`src/rtl/dmem_arbiter.sv`:
```
// rtl/dmem_arbiter.sv - two-port round-robin arbiter/sequencer for the word-addressed data memory
module dmem_arbiter #(
    parameter int MEM_WORDS = 4096,
    parameter int IDX_W     = 12
) (
    input  logic        clk,
    input  logic        rst,
    input  logic [1:0]  req_valid,
    output logic [1:0]  req_ready,
    input  logic        req_we0,
    input  logic [31:0] req_addr0,
    input  logic [31:0] req_wdata0,
    input  logic        req_we1,
    input  logic [31:0] req_addr1,
    input  logic [31:0] req_wdata1,
    output logic [1:0]  rsp_valid,
    output logic [31:0] rsp_rdata,
    output logic        rsp_err,
    output logic [31:0] mem_addr,
    output logic [31:0] mem_wdata,
    output logic        mem_we,
    input  logic [31:0] mem_rdata
);

    typedef enum logic [1:0] {
        IDLE   = 2'd0,
        ACCESS = 2'd1,
        RESP   = 2'd2
    } state_t;

    // First illegal byte address; kept 33 bits wide so the compare never wraps.
    localparam logic [32:0] LIMIT = 33'(4 * MEM_WORDS);

    state_t      state;
    logic        last_grant;
    logic [31:0] lat_addr;
    logic [31:0] lat_wdata;
    logic        lat_we;
    logic        lat_port;
    logic        lat_err;

    logic [1:0]  grant;
    logic [1:0]  hs_bits;
    logic        hs_port;
    logic        sel_we;
    logic [31:0] sel_addr;
    logic [31:0] sel_wdata;
    logic        sel_err;

    // Grant selection: only in IDLE; on a tie the port that did not win last time goes.
    always_comb begin
        grant = 2'b00;
        if (state == IDLE && !rst) begin
            if (req_valid == 2'b11) begin
                grant = last_grant ? 2'b01 : 2'b10;
            end else begin
                grant = req_valid;
            end
        end
    end

    assign req_ready = grant;
    assign hs_bits   = req_valid & grant;
    assign hs_port   = hs_bits[1];
    assign sel_we    = hs_port ? req_we1    : req_we0;
    assign sel_addr  = hs_port ? req_addr1  : req_addr0;
    assign sel_wdata = hs_port ? req_wdata1 : req_wdata0;

    // Upper-bit check and range compare together reject anything that would alias.
    assign sel_err = (sel_addr[1:0] != 2'b00)
                   | (|sel_addr[31:IDX_W+2])
                   | ({1'b0, sel_addr} >= LIMIT);

    // Memory strobe is combinational so a reset arriving in ACCESS kills the write that cycle.
    assign mem_we    = (state == ACCESS) & lat_we & ~lat_err & ~rst;
    assign mem_addr  = lat_addr;
    assign mem_wdata = lat_wdata;

    // Sequencer: latch on handshake, access memory for one cycle, respond for one cycle.
    always_ff @(posedge clk) begin
        if (rst) begin
            state      <= IDLE;
            last_grant <= 1'b1;
            lat_addr   <= '0;
            lat_wdata  <= '0;
            lat_we     <= 1'b0;
            lat_port   <= 1'b0;
            lat_err    <= 1'b0;
            rsp_valid  <= 2'b00;
            rsp_rdata  <= '0;
            rsp_err    <= 1'b0;
        end else begin
            rsp_valid <= 2'b00;
            case (state)
                IDLE: begin
                    if (|hs_bits) begin
                        lat_addr   <= sel_addr;
                        lat_wdata  <= sel_wdata;
                        lat_we     <= sel_we;
                        lat_port   <= hs_port;
                        lat_err    <= sel_err;
                        last_grant <= hs_port;
                        state      <= ACCESS;
                    end
                end
                ACCESS: begin
                    rsp_rdata <= (lat_we | lat_err) ? 32'h0 : mem_rdata;
                    rsp_err   <= lat_err;
                    rsp_valid <= lat_port ? 2'b10 : 2'b01;
                    state     <= RESP;
                end
                RESP: begin
                    state <= IDLE;
                end
                default: begin
                    state <= IDLE;
                end
            endcase
        end
    end

endmodule

```
`config.mk`:
```
export PLATFORM = asap7
export DESIGN_NAME = dmem_arbiter
export DESIGN_NICKNAME = d
export VERILOG_FILES = /design/src/rtl/dmem_arbiter.sv
export SDC_FILE = /design/constraint.sdc
export NUM_CORES = 1
export LEC_CHECK = 0
export BUFFER_PORTS_ARGS = -buffer_cell BUFx4_ASAP7_75t_R
export CAP_MARGIN = 10
export CORE_MARGIN = 1.5
export CORE_UTILIZATION = 44
export CORNER = TC
export CTS_CLUSTER_SIZE = 24
export DETAILED_ROUTE_END_ITERATION = 7
export GPL_TIMING_DRIVEN = 0
export PLACE_DENSITY = 0.86
export SLEW_MARGIN = 20
export SYNTH_ARGS = -nofsm -noshare
export SYNTH_HDL_FRONTEND = slang
export SYNTH_SLANG_ARGS = --single-unit
export TNS_END_PERCENT = 1
```
`constraint.sdc`:
```
# times in ps, capacitances in fF
create_clock -name clk -period 267 [get_ports clk]
set_clock_uncertainty 15 [all_clocks]
set_input_delay 40.05 -clock clk [delete_from_list [all_inputs] [get_ports clk]]
set_output_delay 40.05 -clock clk [all_outputs]
set_load 5 [all_outputs]
```
`asap7_excerpts/config.mk`:
```
# From asap7/config.mk (excerpt)
# A value set with ?= is a default, which the design's own settings replace.
export DONT_USE_CELLS          = *x1p*_ASAP7* *xp*_ASAP7*
export DONT_USE_CELLS          += SDF* ICG*
export MIN_ROUTING_LAYER       ?= M2
export MIN_CLK_ROUTING_LAYER   ?= M4
export MAX_ROUTING_LAYER       ?= M7
```
`asap7_excerpts/tech.lef`:
```
# From asap7/lef/asap7_tech_1x_201209.lef (excerpt)
LAYER M1
  TYPE ROUTING ;
  DIRECTION VERTICAL ;
  PITCH 0.036 ;
  WIDTH 0.018 ;
END M1
LAYER M2
  TYPE ROUTING ;
  DIRECTION HORIZONTAL ;
  WIDTH 0.018 ;
  PITCH 0.045 0.036 ;
END M2
LAYER M3
  TYPE ROUTING ;
  DIRECTION VERTICAL ;
  PITCH 0.036 ;
  WIDTH 0.018 ;
END M3
LAYER M4
  TYPE ROUTING ;
  DIRECTION HORIZONTAL ;
  PITCH 0.048 ;
  WIDTH 0.024 ;
END M4
LAYER M5
  TYPE ROUTING ;
  DIRECTION VERTICAL ;
  PITCH 0.048 ;
  WIDTH 0.024 ;
END M5
LAYER M6
  TYPE ROUTING ;
  DIRECTION HORIZONTAL ;
  PITCH 0.064 ;
  WIDTH 0.032 ;
END M6
LAYER M7
  TYPE ROUTING ;
  DIRECTION VERTICAL ;
  PITCH 0.064 ;
  WIDTH 0.032 ;
  TYPE ROUTING ;
  DIRECTION VERTICAL ;
END M7
# From asap7/lef/asap7sc7p5t_28_R_1x_220121a.lef (excerpt)
SITE asap7sc7p5t
  CLASS CORE ;
  SIZE 0.054 BY 0.270 ;
END asap7sc7p5t
```
`asap7_excerpts/setRC.tcl`:
```
# From asap7/setRC.tcl (excerpt)
# Resistance in kohm and capacitance in fF, per um of wire. Final timing uses extracted values instead.
set_layer_rc -layer M2 -resistance 4.62311E-02 -capacitance 1.84542E-01
set_layer_rc -layer M3 -resistance 3.63251E-02 -capacitance 1.53955E-01
set_layer_rc -layer M4 -resistance 2.03083E-02 -capacitance 1.89434E-01
set_layer_rc -layer M5 -resistance 1.93005E-02 -capacitance 1.71593E-01
set_layer_rc -layer M6 -resistance 1.18619E-02 -capacitance 1.76146E-01
set_layer_rc -layer M7 -resistance 1.25311E-02 -capacitance 1.47030E-01
set_wire_rc -signal -resistance 3.23151E-02 -capacitance 1.73323E-01
set_wire_rc -clock -resistance 5.13971E-02 -capacitance 1.44549E-01
```
`asap7_excerpts/cells.lib`:
```
/* Parts of the Liberty data used for synthesis and timing (excerpt, values as in the source).
   Cells: for some kinds of gate, the type with the most total area after synthesis. It also covers
   part of the worst setup path after layout. Delay tables are given for some arcs of that path.
   Further tables are examples, with their first few index points only. Units and nominal
   conditions, the same in each file, are given once. Everything else is left out. */
/* asap7/lib/NLDM/asap7sc7p5t_AO_RVT_TT_nldm_211120.lib.gz */
library (asap7sc7p5t_AO_RVT_TT_nldm_211120) {
  delay_model : table_lookup;
  capacitive_load_unit (1,ff);
  leakage_power_unit : "1pW";
  time_unit : "1ps";
  voltage_unit : "1V";
  nom_temperature : 25;
  nom_voltage : 0.7;
  operating_conditions (PVT_0P7V_25C) {
    process : 1;
    temperature : 25;
    voltage : 0.7;
  }
  cell (AO221x1_ASAP7_75t_R) {
    area : 0.1458;
    leakage_power () {
      value : 116.07;
    }
    pin (Y) {
      direction : output;
      function : "(A1 * A2) + (B1 * B2) + (C)";
    }
    pin (A1) {
      direction : input;
      capacitance : 0.47191;
    }
    pin (A2) {
      direction : input;
      capacitance : 0.437606;
    }
    pin (B1) {
      direction : input;
      capacitance : 0.517836;
    }
    pin (B2) {
      direction : input;
      capacitance : 0.484954;
    }
    pin (C) {
      direction : input;
      capacitance : 0.481658;
    }
  }
}
/* asap7/lib/NLDM/asap7sc7p5t_INVBUF_RVT_TT_nldm_220122.lib.gz */
library (asap7sc7p5t_INVBUF_RVT_TT_nldm_211120) {
  lu_table_template (delay_template_7x7_x1) {
    variable_1 : input_net_transition;
    variable_2 : total_output_net_capacitance;
  }
  cell (BUFx3_ASAP7_75t_R) {
    area : 0.08748;
    pin (Y) {
      direction : output;
      function : "A";
      timing () {
        related_pin : "A";
        timing_sense : positive_unate;
        timing_type : combinational;
        cell_rise (delay_template_7x7_x1) {
          index_1 ("5, 10, 20, 40, 80, 160, 320");
          index_2 ("1.44, 2.88, 5.76, 11.52, 23.04, 46.08, 92.16");
          values ( \
            "15.3359, 17.743, 21.9643, 29.8402, 45.2127, 75.7325, 136.685", \
            "17.108, 19.5031, 23.7218, 31.6066, 46.9681, 77.5072, 138.462", \
            "20.3993, 22.7706, 26.961, 34.7612, 50.1283, 80.6707, 141.619", \
            "25.6271, 28.069, 32.3295, 40.228, 55.5787, 85.9752, 146.954", \
            "32.6833, 35.2581, 39.5581, 47.4627, 62.842, 93.3083, 154.336", \
            "41.9449, 44.8229, 49.3642, 57.2867, 72.6131, 103.187, 164.469", \
            "53.6869, 56.99, 62.0785, 70.2437, 85.4655, 115.86, 176.886" \
          );
        }
      }
    }
    pin (A) {
      direction : input;
      capacitance : 0.62959;
    }
  }
  cell (INVx1_ASAP7_75t_R) {
    area : 0.04374;
    leakage_power () {
      value : 51.1588;
    }
    pin (Y) {
      direction : output;
      function : "!A";
    }
    pin (A) {
      direction : input;
      capacitance : 0.619928;
    }
  }
  cell (INVx2_ASAP7_75t_R) {
    area : 0.05832;
    pin (Y) {
      direction : output;
      function : "!A";
      timing () {
        related_pin : "A";
        timing_sense : negative_unate;
        timing_type : combinational;
        cell_fall (delay_template_7x7_x1) {
          index_1 ("5, 10, 20, 40, 80, 160, 320");
          index_2 ("1.44, 2.88, 5.76, 11.52, 23.04, 46.08, 92.16");
          values ( \
            "5.72438, 8.12161, 12.8499, 22.1735, 40.862, 78.2716, 153.012", \
            "7.30973, 9.83937, 14.5092, 23.8839, 42.5137, 79.938, 154.639", \
            "9.59509, 12.9774, 18.1067, 27.4291, 46.1422, 83.5147, 158.124", \
            "12.5998, 17.2747, 24.2315, 34.7631, 53.3924, 90.5851, 165.239", \
            "16.4394, 22.9061, 32.6405, 46.77, 67.9027, 104.956, 179.416", \
            "21.1929, 30.1373, 43.4081, 62.7872, 91.71, 134.283, 208.809", \
            "26.7563, 38.9331, 57.5861, 84.5454, 124.127, 182.486, 267.653" \
          );
        }
      }
    }
    pin (A) {
      direction : input;
      capacitance : 1.19281;
    }
  }
}
/* asap7/lib/NLDM/asap7sc7p5t_OA_RVT_TT_nldm_211120.lib.gz */
library (asap7sc7p5t_OA_RVT_TT_nldm_211120) {
  cell (OA211x2_ASAP7_75t_R) {
    area : 0.11664;
    leakage_power () {
      value : 158.446;
    }
    pin (Y) {
      direction : output;
      function : "(A1 * B * C) + (A2 * B * C)";
    }
    pin (A1) {
      direction : input;
      capacitance : 0.488092;
    }
    pin (A2) {
      direction : input;
      capacitance : 0.516908;
    }
    pin (B) {
      direction : input;
      capacitance : 0.393812;
    }
    pin (C) {
      direction : input;
      capacitance : 0.404454;
    }
  }
}
/* asap7/lib/NLDM/asap7sc7p5t_SEQ_RVT_TT_nldm_220123.lib */
library (asap7sc7p5t_SEQ_RVT_TT_nldm_220123) {
  power_lut_template (passive_power_template_7x1) {
    variable_1 : input_transition_time;
  }
  cell (DFFHQNx1_ASAP7_75t_R) {
    area : 0.2916;
    leakage_power () {
      value : 229.737;
    }
    pin (QN) {
      direction : output;
      function : "IQN";
    }
    pin (CLK) {
      direction : input;
      capacitance : 0.474736;
      internal_power () {
        when : "(!D * !QN)";
        fall_power (passive_power_template_7x1) {
          index_1 ("5, 10");
          values ( \
            "0.573837, 0.570405" \
          );
        }
      }
    }
    pin (D) {
      direction : input;
      capacitance : 0.558822;
    }
    ff (IQN,IQNN) {
      clocked_on : "CLK";
      next_state : "!D";
    }
  }
}
/* asap7/lib/NLDM/asap7sc7p5t_SIMPLE_RVT_TT_nldm_211120.lib.gz */
library (asap7sc7p5t_SIMPLE_RVT_TT_nldm_211120) {
  lu_table_template (delay_template_7x7_x1) {
    variable_1 : input_net_transition;
    variable_2 : total_output_net_capacitance;
  }
  cell (AND2x2_ASAP7_75t_R) {
    area : 0.08748;
    leakage_power () {
      value : 149.786;
    }
    pin (Y) {
      direction : output;
      function : "(A * B)";
    }
    pin (A) {
      direction : input;
      capacitance : 0.483326;
    }
    pin (B) {
      direction : input;
      capacitance : 0.526322;
    }
  }
  cell (OR5x2_ASAP7_75t_R) {
    area : 0.13122;
    pin (Y) {
      direction : output;
      function : "(A) + (B) + (C) + (D) + (E)";
      timing () {
        related_pin : "A";
        timing_sense : positive_unate;
        timing_type : combinational;
        cell_fall (delay_template_7x7_x1) {
          index_1 ("5, 10, 20, 40, 80, 160, 320");
          index_2 ("1.44, 2.88, 5.76, 11.52, 23.04, 46.08, 92.16");
          values ( \
            "47.1492, 52.3594, 60.4951, 73.4326, 95.1638, 134.328, 209.777", \
            "48.0067, 53.2976, 61.4027, 74.4318, 96.1723, 135.373, 210.698", \
            "50.06, 55.2729, 63.3991, 76.363, 98.0929, 137.257, 212.728", \
            "54.971, 60.1742, 68.3048, 81.2342, 102.987, 142.145, 217.605", \
            "65.6903, 70.9453, 79.0984, 91.9964, 113.709, 152.927, 228.388", \
            "81.957, 87.2245, 95.4497, 108.686, 130.818, 170.35, 245.865", \
            "104.904, 110.568, 119.11, 132.372, 154.45, 194.21, 269.918" \
          );
        }
      }
    }
    pin (A) {
      direction : input;
      capacitance : 0.517105;
    }
    pin (B) {
      direction : input;
      capacitance : 0.469478;
    }
    pin (C) {
      direction : input;
      capacitance : 0.467634;
    }
    pin (D) {
      direction : input;
      capacitance : 0.469152;
    }
    pin (E) {
      direction : input;
      capacitance : 0.506193;
    }
  }
}
```
---- After elaboration in Yosys (flattened, before gate mapping) ----
Cells that the tools add are included.
storage, ports and cells
  bits of input ports ..................... 166
  memories kept ........................... 0
  flip-flop bits (word level) ............. 105
  memory bits (writable) .................. 0
  output and inout bits ................... 102
  ROM bits ................................ 0
  latch bits .............................. 0
  word-level logic and storage cells ...... 42
cells by class
  bitwise gates (word level) .............. 10
  equality and inequality tests ........... 3
  reduce and logical (&&, ||, !) cells .... 8
  $mul .................................... 0
  muxes and demuxes ....................... 10
  shift-type cells ........................ 0
  divide/modulo/power cells ............... 0
  add/sub/neg operators ................... 0
  magnitude comparators ................... 1
operators by type and width
  kind                    count
  $mux W32                3
  $ge A32 B15 Y1 const B  1
  $reduce_or A18 Y1       1
  $mux W2                 5
  $pmux W2 S2             1
  $reduce_or A2 Y1        2
  $and A1 B1 Y1           3
  $not A1 Y1              3
  $or A1 B1 Y1            3
  $and A2 B2 Y2           1
  $eq A2 B1 Y1 const B    1
  $eq A2 B2 Y1 const B    1
  $logic_not A2 Y1        1
  $ne A2 B1 Y1 const B    1
  $reduce_and A2 Y1       1
  $reduce_bool A2 Y1      1
  $logic_and A1 B1 Y1     1
  $logic_not A1 Y1        1
  $mux W1                 1

---- Longest topological paths before layout ----
  word-level depth ........................ 8
  mapped depth ............................ 7
  gate-level depth less buffers ........... 6

---- Worst setup path before layout ----
No wires, ideal clock.
  path kind ............................... register to register
  from .................................... register last_grant
  to ...................................... register lat_wdata[1] (netlist: mem_wdata[1])
  clock period less this slack ............ 305.6 ps
  setup time .............................. 20.1 ps
  arrival time ............................ 270.5 ps
  data required time ...................... 231.9 ps
  path buffers ............................ 2
  slack ................................... -38.6 ps
  stages on the path, launching flop included .. 8
  cell sequence ........................... DFFHQNx1 AND2x2 OR5x2 INVx2 BUFx3 BUFx4f AO221x1 OA211x2
between the ends
  word-level cells in the longest chain between the ends .. 6
  elaborated cells on any way between the ends .. 7
  classes of those cells .................. mux (4); bitwise (1); reduce/logical (2)
ends and longest elaborated chain
  what                         RTL line  text
  start, declared              35        logic last_grant;
  start signal, assigned       102       last_grant <= hs_port;
  $mux W2                      55        grant = last_grant ? 2'b01 : 2'b10;
  $mux W2                      54        if (req_valid == 2'b11) begin
  $mux W2                      53        if (state == IDLE && !rst) begin
  via req_ready[0]             9         output logic [1:0] req_ready,
  $and A2 B2 Y2                63        assign hs_bits = req_valid & grant;
  $reduce_or A2 Y1             96        if (|hs_bits) begin
  $reduce_and A2 Y1 (no line)  n/a
  end signal, assigned         98        lat_wdata <= sel_wdata;
  end, declared                37        logic [31:0] lat_wdata;
The timed path passes the listed nets, and every way through them passes these cells.
A chain may end at the register's enable or synchronous reset.

---- Worst setup path in the final report ----
  from .................................... register state[1]
  to ...................................... output port req_ready[0]
between the ends
  word-level cells in the longest chain between the ends .. 3
ends and longest elaborated chain
  what                    RTL line  text
  start, declared         34        state_t state;
  start signal, assigned  82        state <= IDLE;
  start signal, assigned  103       state <= ACCESS;
  start signal, assigned  110       state <= RESP;
  $logic_not A2 Y1        53
  $logic_and A1 B1 Y1     53
  $mux W2                 53
  end, declared           9
Every way passes these cells.

---- Cells and area after synthesis, for the excerpt's cell types ----
cells by type
  cell                           count  total area (um^2)
  DFFHQNx1                       105    30.618
  AO221x1                        62     9.040
  AND2x2                         98     8.573
  OA211x2                        65     7.582
  INVx1                          110    4.811
  BUFx3                          2      0.175
  OR5x2                          1      0.131
  INVx2                          1      0.058
  types not in the excerpt (18)  121    12.145
  all cells                      565    73.133

---- Cell delays on the worst setup path of the routed design ----
Extracted parasitics: loads include the wires, and delays are computed at the effective capacitance, not at the whole load.
start of the path
  path kind ............................... register to output
  clock arrival at the launching flip-flop .. 67.7 ps
arc by arc
  cell      arc        transitions   input wire delay (ps)  input transition (ps)  load (fF)  arc delay (ps)  output arrival (ps)
  DFFHQNx1  CLK to QN  rise to rise  0.0                    30.9                   2.06       63.0            130.7
  BUFx3     A to Y     rise to rise  0.1                    30.5                   2.27       24.5            155.3
  INVx2     A to Y     rise to fall  0.2                    11.7                   1.27       7.4             162.9
  OR5x2     A to Y     fall to fall  0.1                    7.2                    3.73       54.9            217.8
  INVx3     A to Y     fall to rise  0.9                    29.7                   2.00       12.6            231.3
  BUFx6f    A to Y     rise to rise  0.1                    14.0                   4.40       18.7            250.2
  BUFx12f   A to Y     rise to rise  0.9                    11.6                   3.52       16.4            267.5
  BUFx12f   A to Y     rise to rise  0.6                    7.7                    5.24       15.7            283.8
end of the path
  arrival time ............................ 284.4 ps
  data required time ...................... 212.0 ps
  slack ................................... -72.5 ps

==> flow_summary.yaml <==
status:
  status: "finished, violations left"
  violations: "setup timing"
routing:
  wl_m2_um: 790
  vias: 7119
  antenna_left: 0
  via_per_inst: 6.79
  first_pass_iters: 4
  routed_wirelength_mm: 2.42
  wl_per_cell_um: 2.31
  m3WireLength_mm: 1.04
  wl_m4_um: 418
  drtIter0Drc: 184
  drc: 0
job:
  drv_cap: 0
yosys:
  syn_area_per_cell_um2: 0.129
  ys_seq_elements: 105
  syn_nets: 731
  synthAdderAreaFrac_pct: 0
  ys_async_sr_fraction_pct: 0
  synth-xor-area-share_pct: 0
  synth-simple-area-share_pct: 14.9
  ys_warn_count: 1
  dominantRegCellSynth: "DFFHQNx1"
  synth_cell_types: 26
  synth_comb_area_leader: "compound AO/OA/AOI/OAI gates"
  synth_area_um2: 73.1
  synth_compound_area_share_pct: 30.8
  synth_cells: 565
  ys_seq_area_share_pct: 41.9
cells_and_area:
  finalNetCount: 1116
  diodes: 0
  final_area_um2: 114
  final_util_pct: 69.9
  drive_gt1_share_pct: 65.3
  syn_to_final_growth_pct: 55.9
placed_design:
  place_area_um2: 103
  dp_hpwl_mm: 1.81
  gp_congestion: 0.573
  place.port_buffers: 267
timing:
  whs_ps: 6.86
  setup_ws_ps: -72.5
  fin_crit_ps: 339
  report.final.hold_viol_count: 0
  rsz0062_at_grt: "true"
  max-slew-margin-rel_pct: 86.9
  setup_viol_count_final: 71
  period_share_pct: 127
  slew_viol_final: 0
  fmax_mhz: 2950
  tightest_slew_ps: 42.0
pwr:
  power.density_mw_per_mm2: 11400
  leakagePower_nw: 117
  pwr-share-comb_pct: 35.9
  peakVddDrop_uv: 3800
  power.clock.fraction_pct: 22.7
  power.internal_mw: 0.912
  power.net_switching_mw: 0.385
  switching_share_pct: 29.7
  seqPwrFrac_pct: 41.4
worst_setup_path:
  critPathSlowestCell: "DFFHQNx1"
  cp-end-kind: "output port"
  reg2reg_slack_ps: -66
  critPathRequiredTime_ps: 212
  path_max_fanout: 2
  max_stage_delay_ps: 63
  crit_top_cell: "BUFx12f"
  cp-start-kind: "flip-flop"
  crit_family: "buffers and inverters"
  crit_arrival_ps: 284
  cp_num_buf_inv: 6
  path_class: "reg -> out"
  path_cells: "BUFx3 -> INVx2 -> OR5x2 -> INVx3 -> BUFx6f -> BUFx12f -> BUFx12f"
die:
  fp.dieW_um: 15.9
  fp.dieH_um: 15.9
  start_util_pct: 44.8
  dieArea_um2: 253
  std_cell_rows: 47
  io_pins: 268
  core_area_um2: 163
clocking:
  cts_made_buffers: 9
  clkLatencyLatePin_ps: 68
  htree_levels: 3
  cts_tree: "built"
  cts_buffer_depth: 2
  clkTransAtPathRegs_ps: 31
  cts_root_buf: "BUFx4"
  cts_sinks: 105
global_route:
  grt_overflow: 0
  grtUsageTotal_pct: 11.5
  grt_pass1_vias: 6788
  grt_max_degree: 18
  grt_pass1_wl_mm: 3.60
min_path:
  hold_class: "in -> reg"
==> Yosys cell counts (4+ instances only) <==
cell	count	area share, %
OR4x1	6	0.84
AND2x2	98	12
INVx1	110	6.6
DFFHQNx1	105	42
BUFx6f	4	0.80
AO22x1	32	5.7
OR5x1	4	0.64
OA21x2	7	0.98
BUFx2	46	4.6
AO221x1	62	12
AND3x1	5	0.60
OA211x2	65	10
==> placed cells by master (no fill, tap or decap), drive strengths merged <==
cell type | synthesis | final
OR4 | 6 | 6
OA31 | 1 | 1
AND2 | 98 | 98
AO32 | 1 | 1
OR3 | 3 | 3
NOR2 | 1 | 1
AO21 | 4 | 4
OR2 | 1 | 1
OR5 | 5 | 5
AOI21 | 1 | 1
AO22 | 32 | 32
NAND2 | 3 | 3
OA22 | 1 | 1
OA21 | 7 | 7
OA211 | 65 | 65
AO221 | 62 | 62
AND3 | 5 | 5
DFFHQN | 105 | 105
INV | 111 | 115
BUF | 53 | 439
==> registers in the layout, summed over array words and instances, names as in the netlist <==
register    cells
mem_addr       32
last_grant      1
lat_err         1
lat_we          1
rsp_valid       2
rsp_err         1
mem_wdata      32
rsp_rdata      32
state           2
lat_port        1
==> timing repair <==
| action | in CTS | in global routing |
|---|---|---|
| gates resized for setup | 18 | 9 |
| setup endpoints to repair | 70 | 102 |
| hold endpoints to repair | 98 | 1 |
| setup buffers | 7 | 0 |
| gates cloned | 0 | 0 |
| pin swaps | 3 | 2 |
| hold buffers | 99 | 1 |
==> worst paths after layout <==
kind / start / end / cells past startpoint
worst max register to register: state[1] / mem_wdata[1] / 9
worst min-delay path: rst / lat_we / 4
worst min register to register: lat_port / rsp_valid[0] / 1
worst max-delay path: state[1] / req_ready[0] / 7
==> routing by layer <==
metal	track usage, %	up-vias	share of wire [%]
M7	0	-	0
M3	21.3	652	43
M2	23.2	3585	33
M6	0	0	0
M4	7.15	144	17
M5	5.15	0	7.4
M1	-	2738	-
==> power groups by stage <==
stage / registers, mW / clock network [mW] / logic [mW]
after global routing: 0.539 / 0.307 / 0.483
final: 0.537 / 0.294 / 0.466
after global placement: 0.557 / 0 / 0.427
after detailed placement: 0.558 / 0 / 0.429
after floorplan: 0.556 / 0 / 0.268
after CTS: 0.537 / 0.295 / 0.464
==> worst min-delay path, delay by kind of cell <==
kind / cells / cell delay, ps
and+or+nand+nor: 1 / 15
buffers and inverters: 1 / 22
AOI/OAI and AO/OA: 2 / 30
==> final cells by class <==
type / instances / area [um2]
Fill cell: 788 / 49.1
Buffer: 53 / 4.64
Clock inverter: 4 / 0.365
Multi-Input combinational cell: 296 / 33.6
Timing Repair Buffer: 374 / 35.4
Sequential cell: 105 / 30.6
Inverter: 111 / 4.96
Tap cell: 94 / 2.74
Clock buffer: 12 / 1.68
==> through the flow <==
stage	TNS, ps	instances	total power, mW	setup slack [ps]
after CTS	-3614	1048	1.30	-74.1
after global placement	-2719	926	0.984	-51.6
after floorplan	-1275	565	0.825	-26.4
after global routing	-4207	1049	1.33	-83.5
after detailed placement	-2741	926	0.987	-51.1
final	-3577	1049	1.30	-72.5
==> cell families after synthesis <==
group                  Yosys count
AOI/OAI and AO/OA              174
buffers and inverters          164
and+or+nand+nor                122
DFF                            105
Power figures use the tool's default switching activity.
